**config.mk**
```make
export PLATFORM = asap7
export DESIGN_NAME = serial_tx_drain
export DESIGN_NICKNAME = d
export VERILOG_FILES = /design/src/rtl/serial_tx_drain_pkg.sv /design/src/rtl/serial_tx_drain_baud_tick.sv /design/src/rtl/serial_tx_drain.sv
export SDC_FILE = /design/constraint.sdc
export NUM_CORES = 1
export LEC_CHECK = 0
export BUFFER_PORTS_ARGS = -buffer_cell BUFx2_ASAP7_75t_R
export CORE_UTILIZATION = 63
export CORNER = BC
export CTS_CLUSTER_DIAMETER = 15
export DETAILED_ROUTE_END_ITERATION = 12
export PLACE_DENSITY = 0.86
export SYNTH_ARGS = -nofsm -noshare
export SYNTH_HDL_FRONTEND = slang
export SYNTH_HIERARCHICAL = 1
export SYNTH_MINIMUM_KEEP_SIZE = 0
export SYNTH_SLANG_ARGS = --single-unit
```
**constraint.sdc**
```tcl
# times in ps, capacitances in fF
create_clock -name CLK -period 525 [get_ports CLK]
set_input_delay 26.25 -clock CLK [delete_from_list [all_inputs] [get_ports CLK]]
set_output_delay 26.25 -clock CLK [all_outputs]
set_load 5 [all_outputs]
```
**src/rtl/serial_tx_drain_pkg.sv**
```systemverilog
// Shared types and helpers for the serial TX drain: FSM state encoding,
// line idle level, and the frame-length formula.
package serial_pkg;

  typedef enum logic [2:0] {IDLE, START, DATA, PARITY, STOP} state_e;

  localparam logic IDLE_LEVEL = 1'b1;

  function automatic int frame_cycles(input int cpb, input int dw, input int sb, input bit parity);
    return (1 + dw + sb + (parity ? 1 : 0)) * cpb;
  endfunction

endpackage

```
**src/rtl/serial_tx_drain_baud_tick.sv**
```systemverilog
// Bit-period timer: free-running counter with a one-cycle tick on the last
// cycle of each bit period; start_i realigns it to a fresh bit period.
module serial_baud_tick
  import serial_pkg::*;
#(
  parameter int CLKS_PER_BIT = 868
) (
  input  logic clk_i,
  input  logic rst_i,
  input  logic start_i,
  output logic tick_o
);

  localparam int            CW   = $clog2(CLKS_PER_BIT);
  localparam logic [CW-1:0] LAST = CW'(CLKS_PER_BIT - 1);

  logic [CW-1:0] cnt_q, cnt_d;

  always_comb begin
    cnt_d = cnt_q + CW'(1);
    if (start_i || cnt_q == LAST) cnt_d = '0;
  end

  always_ff @(posedge clk_i) begin
    if (rst_i) cnt_q <= '0;
    else       cnt_q <= cnt_d;
  end

  assign tick_o = (cnt_q == LAST);

endmodule

```
**src/rtl/serial_tx_drain.sv**
```systemverilog
// Pops bytes from a depth-1 FIFO and sends them as UART frames on TX.
// Define SERIAL_TX_PARITY_EN to insert an even-parity bit before the stop bits.
module serial_tx_drain
  import serial_pkg::*;
#(
  parameter int CLKS_PER_BIT = 868,
  parameter int DATA_WIDTH   = 8,
  parameter int STOP_BITS    = 1
) (
  input  logic                  CLK,
  input  logic                  RST,
  input  logic                  EMPTY_N,
  input  logic [DATA_WIDTH-1:0] D_IN,
  output logic                  DEQ,
  input  logic                  CLR,
  output logic                  TX,
  output logic                  BUSY
);

  localparam int            BW        = $clog2(DATA_WIDTH > STOP_BITS ? DATA_WIDTH : STOP_BITS);
  localparam logic [BW-1:0] LAST_BIT  = BW'(DATA_WIDTH - 1);
  localparam logic [BW-1:0] LAST_STOP = BW'(STOP_BITS - 1);

  state_e                  state_q, state_d;
  logic [DATA_WIDTH-1:0]   shift_q, shift_d;
  logic [BW-1:0]           bit_q, bit_d;
  logic                    tx_q, tx_d;
  logic                    tick;

`ifdef SERIAL_TX_PARITY_EN
  localparam bit PARITY_EN = 1'b1;
  logic par_q;
  always_ff @(posedge CLK) begin
    if (RST)      par_q <= 1'b0;
    else if (DEQ) par_q <= ^D_IN;
  end
`else
  localparam bit PARITY_EN = 1'b0;
  logic par_q;
  assign par_q = 1'b0;
`endif

  assign DEQ  = (state_q == IDLE) && EMPTY_N && !RST && !CLR;
  assign BUSY = (state_q != IDLE);
  assign TX   = tx_q;

  serial_baud_tick #(.CLKS_PER_BIT(CLKS_PER_BIT)) u_baud (
    .clk_i   (CLK),
    .rst_i   (RST),
    .start_i (DEQ),
    .tick_o  (tick)
  );

  always_comb begin
    state_d = state_q;
    shift_d = shift_q;
    bit_d   = bit_q;
    unique case (state_q)
      IDLE: if (DEQ) begin
        shift_d = D_IN;
        state_d = START;
      end
      START: if (tick) state_d = DATA;
      DATA: if (tick) begin
        shift_d = shift_q >> 1;
        if (bit_q == LAST_BIT) begin
          bit_d   = '0;
          state_d = PARITY_EN ? PARITY : STOP;
        end else begin
          bit_d = bit_q + BW'(1);
        end
      end
      PARITY: if (tick) state_d = STOP;
      STOP: if (tick) begin
        // bit counter doubles as the stop-period counter
        if (bit_q == LAST_STOP) begin
          bit_d   = '0;
          state_d = IDLE;
        end else begin
          bit_d = bit_q + BW'(1);
        end
      end
      default: state_d = IDLE;
    endcase
    if (CLR) begin
      state_d = IDLE;
      bit_d   = '0;
    end
  end

  // TX is registered from next-state so the line changes on the state edge.
  always_comb begin
    tx_d = IDLE_LEVEL;
    case (state_d)
      START:   tx_d = 1'b0;
      DATA:    tx_d = shift_d[0];
      PARITY:  tx_d = par_q;
      default: tx_d = IDLE_LEVEL;
    endcase
  end

  always_ff @(posedge CLK) begin
    if (RST) begin
      state_q <= IDLE;
      shift_q <= '0;
      bit_q   <= '0;
      tx_q    <= IDLE_LEVEL;
    end else begin
      state_q <= state_d;
      shift_q <= shift_d;
      bit_q   <= bit_d;
      tx_q    <= tx_d;
    end
  end

`ifndef SYNTHESIS
  logic [31:0] busy_cnt_q;
  always_ff @(posedge CLK) begin
    if (RST || state_q == IDLE) busy_cnt_q <= '0;
    else                        busy_cnt_q <= busy_cnt_q + 32'd1;
    if (!RST && !CLR && state_q == STOP && state_d == IDLE)
      assert (busy_cnt_q == 32'(frame_cycles(CLKS_PER_BIT, DATA_WIDTH, STOP_BITS, PARITY_EN) - 1))
        else $error("serial_tx_drain: frame length %0d", busy_cnt_q + 32'd1);
    if (!RST && state_q == IDLE)
      assert (!$isunknown(EMPTY_N)) else $warning("serial_tx_drain: EMPTY_N unknown in IDLE");
  end
`endif

endmodule

```
* Word-level counts from Yosys, hierarchy flattened
Index checks and enable logic that the tools add are counted.
** Cells by class
- Reductions and logical operators :: 16
- Bitwise operators :: 0
- Equal/unequal tests :: 12
- Div/mod/pow operators :: 0
- Add/sub/neg operators :: 2
- Multiplexer cells :: 18
- $lt $le $gt $ge :: 0
- Shift operators :: 0
- $mul :: 0
** Operators with widths (number)
- 3-bit two-way mux :: 12
- 8-bit two-way mux :: 2
- 8-bit case mux with 2 select lines :: 1
- 3-bit case mux with 5 select lines :: 1
- 3-bit by 2-bit equality test with 1-bit output (second input constant) :: 4
- 10-bit by 1-bit adder with 10-bit output (second input constant) :: 1
- 10-bit equality test (second input constant) :: 1
- 3-bit by 1-bit equality test with 1-bit output (second input constant) :: 2
- 3-bit equality test (second input constant) :: 2
- 3-bit logical NOT :: 2
- 3-bit case mux with 2 select lines :: 1
- 3-bit AND reduction :: 2
- 2-bit OR reduction :: 3
- 2-bit != test (second input constant) :: 2
- 2-bit nonzero test :: 2
- 3-bit by 1-bit adder with 3-bit output (second input constant) :: 1
- 1-bit logical AND :: 3
- 3-bit nonzero test :: 1
- 1-bit logical NOT :: 2
- 2-bit by 1-bit != test with 1-bit output (second input constant) :: 1
- 1-bit case mux with 2 select lines :: 1
- 1-bit logical OR :: 1
** Word-level totals
- Output and inout bits :: 3
- Bits in registers :: 25
- Bits of input ports :: 12
- ROM bits :: 0
- Logic and storage cells :: 54
- Memories kept :: 0
- Memory bits (writable) :: 0
- Latch bits :: 0

* Logic depth before layout (Yosys ltp)
- Word-level depth :: 10
- Gate-level depth with buffers :: 8
- Mapped depth without buffers :: 7

* By module
The synthesis kept the hierarchy.
** Modules (own cells, without submodules)
- serial_tx_drain :: area an instance 12.539 µm², sequential area each 4.374 µm², instances 1, cells each 96
- serial_baud_tick :: area an instance 7.232 µm², sequential area each 2.916 µm², instances 1, cells each 48

* Least setup slack after synthesis
Ideal clock, no wire load.
- Kind :: reg-to-reg
- From :: register u_baud.cnt_q[5]
- To :: register bit_q[2]
- Library setup time :: 15.0 ps
- Arrival time :: 213.6 ps
- Path buffers :: 1
- Clock period less this slack :: 228.7 ps
- Required time :: 510.0 ps
- Stages on the path, launching flop included :: 8
- Slack :: 296.3 ps
- Cells stage by stage :: DFFHQNx1 OR4x1 NOR3x1 AND5x1 BUFx2 AND5x1 XNOR2x2 AND2x2
** Between the ends
- Word-level cells in the longest chain between the ends :: 3
- Elaborated cells between the ends (all ways) :: 4
- Classes of those cells :: 3 x eq/ne; 1 x reduce/logical
** RTL lines
- from (decl) :: line serial_tx_drain_baud_tick.sv:17 : logic [CW-1:0] cnt_q, cnt_d;
- from (signal assigned) :: line serial_tx_drain_baud_tick.sv:26 : else cnt_q <= cnt_d;
- 10-bit equality test * :: line serial_tx_drain_baud_tick.sv:29 : assign tick_o = (cnt_q == LAST);
- named net tick :: line serial_tx_drain.sv:28 : logic tick;
- 2-bit != test (no source line)
- 3-bit AND reduction (no source line) *
- to (signal assigned) :: line serial_tx_drain.sv:111 : bit_q <= bit_d;
- to (decl) :: line serial_tx_drain.sv:26 : logic [BW-1:0] bit_q, bit_d;
The timed path passes the listed nets; every way through them passes the cells marked *.
A chain may end at the register's enable or synchronous reset.

* Final worst setup path
- From :: register state_q[0]
- To :: output DEQ
** Between the ends
- Word-level cells in the longest chain between the ends :: 4
** RTL lines
- from (decl) :: line serial_tx_drain.sv:24 : state_e state_q, state_d;
- from (signal assigned) :: line serial_tx_drain.sv:109 : state_q <= state_d;
- 3-bit logical NOT :: line serial_tx_drain.sv:43 : assign DEQ = (state_q == IDLE) && EMPTY_N && !RST && !CLR;
- 1-bit logical AND (3 in a row) :: line serial_tx_drain.sv:43
- to (decl) :: line serial_tx_drain.sv:14 : output logic DEQ,
Every way passes these cells.

==> flow_metrics.py <==
metrics = {
    "run_status": {
        "status": "finished, final reports clean",
    },
    "clocking": {
        "postCtsSetupRepairBufs": 0,
        "cts_tree": "done",
        "clk_latency_ps": 39,
        "clkTransAtPathRegs_ps": 37,
        "htreeDepth": 1,
        "root_buffer": "BUFx2",
        "clkSinkCount": 25,
        "cts_buffers": 3,
        "clock_path_buffers": 2,
    },
    "power_and_ir_drop": {
        "power_density_nw_per_um2": 5860,
        "vdd_drop_max_uv": 3350,
        "finalPower_mw": 0.125,
        "leakagePower_nw": 13.1,
    },
    "die": {
        "dieArea_um2": 57.8,
        "num_rows": 20,
        "die_x_um": 7.60,
        "coreArea_um2": 30.0,
        "start_util": 0.658,
        "num_io_pins": 15,
        "dieHeight_um": 7.60,
    },
    "sta": {
        "finalMaxSlewViolations": 0,
        "worst_pin_slew_ps": 121,
        "hold_viol": 0,
        "rsz0062_at_grt": "no",
        "worst_slack_ps": 264,
        "period_share": 0.497,
        "holdWs_ps": 0.380,
        "fmax_mhz": 3830,
        "finalSetupTns_ps": 0,
        "fin_skew_ps": 4.96,
        "min_period_ps": 261,
        "slew_headroom": 0.623,
        "report.final.setup_viol": 0,
    },
    "global_routing": {
        "use_m2": 0.141,
        "grt.overflow.total": 0,
        "grt_pass1_wl_um": 510,
        "grt_max_degree": 18,
        "grt_usage": 0.0663,
        "top_usage_layer": "M2",
        "use_m4": 0.0221,
        "grt_pass1_vias": 1257,
        "grt_use_m3": 0.139,
    },
    "synthesis": {
        "ys_seq_area_frac": 0.369,
        "syn_area_um2": 19.8,
        "synth.distinct_cells": 33,
        "synth_seq_cells": 25,
        "syn_inst": 144,
        "synth_nets": 156,
        "syn_avg_cell_area_um2": 0.137,
        "ys_warn_count": 33,
    },
    "worst_setup_path": {
        "cp_slowest_cell": "AND4x1",
        "worstPathMaxFanout": 17,
        "critPathBufInv": 1,
        "worstSetupPathType": "flop to primary output",
        "startpoint_type": "flop",
        "cp_slowest_stage_delay_ps": 69,
        "end_kind": "primary output",
        "r2r_slack_ps": 269,
        "reg2reg_from": "u_baud/cnt_q[5]$_SDFF_PP0_",
        "worst_r2r_path_depth": 6,
        "crit_family": "simple AND/OR/NAND/NOR gates",
        "crit_start": "state_q[0]$_SDFF_PP0_",
        "critPathArrivalTime_ps": 235,
        "required_ps": 499,
        "r2r-end": "shift_q[1]$_SDFFE_PP0P_",
        "cp_cell_sequence": "AND2x4, AND4x1, BUFx2",
    },
    "finish": {
        "layout-area-overhead-vs-synth_pct": 8.34,
        "drive_gt1_frac": 0.357,
        "fillCellCount": 146,
        "fin_cells": 197,
        "final_nets": 170,
        "final_common_cell": "DFFHQNx1",
        "fin_area_um2": 21.4,
        "antennaDiodeCount": 0,
        "layout_common_cells": "DFFHQNx1, BUFx2, INVx1, OR3x1, AOI21x1",
        "fin_util": 0.713,
    },
    "route": {
        "vias": 1290,
        "wire_per_inst_um": 1.47,
        "drtIter0Drc": 72,
        "drtAntennaViolNets": 0,
        "dr.pass1.iters": 2,
        "route.detailed.drc": 0,
        "vias_per_cell": 6.55,
        "drt-total-wl_um": 289,
    },
    "worst_hold_path": {
        "hold-path-endpoint": "shift_q[3]$_SDFFE_PP0P_",
        "whs_path_depth": 3,
        "min-delay-start": "D_IN[3]",
        "holdCritPathClass": "input pin to flop",
    },
    "place": {
        "placed_cell_area_um2": 20.8,
        "dp_cells": 189,
        "dpl.hpwl_um": 217,
        "pre_cts_slack_ps": 276,
        "place.gp.congestion": 0.484,
        "port_buffers": 14,
    },
    "job": {
        "drv_cap": 0,
    },
}
==> timing repair <==
action	CTS	global route
hold buffers	3	1
endpoints found under the hold margin	3	1
resized for setup	0	0
==> area by class of cell <==
type / instances / area, µm² / share of cell area
Tap cell: 40 / 1.17 / 0.0545
Inverter: 16 / 0.700 / 0.0327
Multi-Input combinational cell: 94 / 10.6 / 0.496
Sequential cell: 25 / 7.29 / 0.340
Timing Repair Buffer: 18 / 1.31 / 0.0613
Clock inverter: 1 / 0.117 / 0.00545
Clock buffer: 3 / 0.219 / 0.0102
==> sequential cells by signal, summed over array words and instances (netlist names) <==
signal / count
TX: 1
bit_q: 3
shift_q: 8
state_q: 3
u_baud/cnt_q: 10
==> worst min-delay path: stages <==
cell	delay (ps)
BUFx2	11
AOI22x1	7
AOI21x1	7
==> kinds of logic (layout without fill, tap and decap cells) <==
| kind of cell | count (synthesis) | count (layout) | share of synthesized area |
|---|---|---|---|
| simple gates | 57 | 57 | 0.291 |
| xor+xnor | 6 | 6 | 0.0487 |
| flops | 25 | 25 | 0.369 |
| buf+inv | 25 | 38 | 0.0944 |
| compound gates | 31 | 31 | 0.198 |
==> cell usage after synthesis <==
master	n	area share
DFFHQNx1	25	0.37
INVx1	16	0.035
OR3x1	11	0.049
AOI21x1	9	0.053
NAND2x1	7	0.031
AND4x2	6	0.035
AOI22x1	6	0.044
OAI21x1	6	0.035
AND4x1	5	0.026
OA21x2	5	0.026
AND3x2	4	0.021
BUFx6f	4	0.029
NOR2x1	4	0.018
XOR2x2	4	0.032
AND2x2	3	0.013
OR2x2	3	0.013
OR4x1	3	0.015
AND3x1	2	0.0088
AND5x1	2	0.012
BUFx2	2	0.0074
BUFx3	2	0.0088
OA211x2	2	0.012
OR5x1	2	0.012
XNOR2x2	2	0.016
AND2x4	1	0.0074
AO211x2	1	0.012
AO21x1	1	0.0044
BUFx12f	1	0.013
NAND3x1	1	0.0081
NOR2x2	1	0.0074
NOR3x1	1	0.0081
OA31x2	1	0.011
OR2x4	1	0.0059
==> layer usage <==
layer	wire (µm)	part of all wire	vias up
M1	-	-	532
M5	10	0.035	0
M3	152	0.53	56
M2	110	0.38	690
M4	17	0.059	12
M7	0	0	-
M6	0	0	0
==> where the power goes <==
part | switching [mW] | internal (mW)
clock | 0.0251 | 0.00989
combinational | 0.00725 | 0.00660
sequential | 0.00259 | 0.0740
total | 0.0350 | 0.0905
==> worst max path at each step <==
stage / end / cells after the start
global route: DEQ / 3
detailed placement: shift_q[1]$_SDFFE_PP0P_ / 6
finish: DEQ / 3
CTS: DEQ / 3
global placement: shift_q[6]$_SDFFE_PP0P_ / 6
floorplan: bit_q[2]$_SDFFE_PP0P_ / 7
Note: power is estimated with default switching activity, not from simulation.
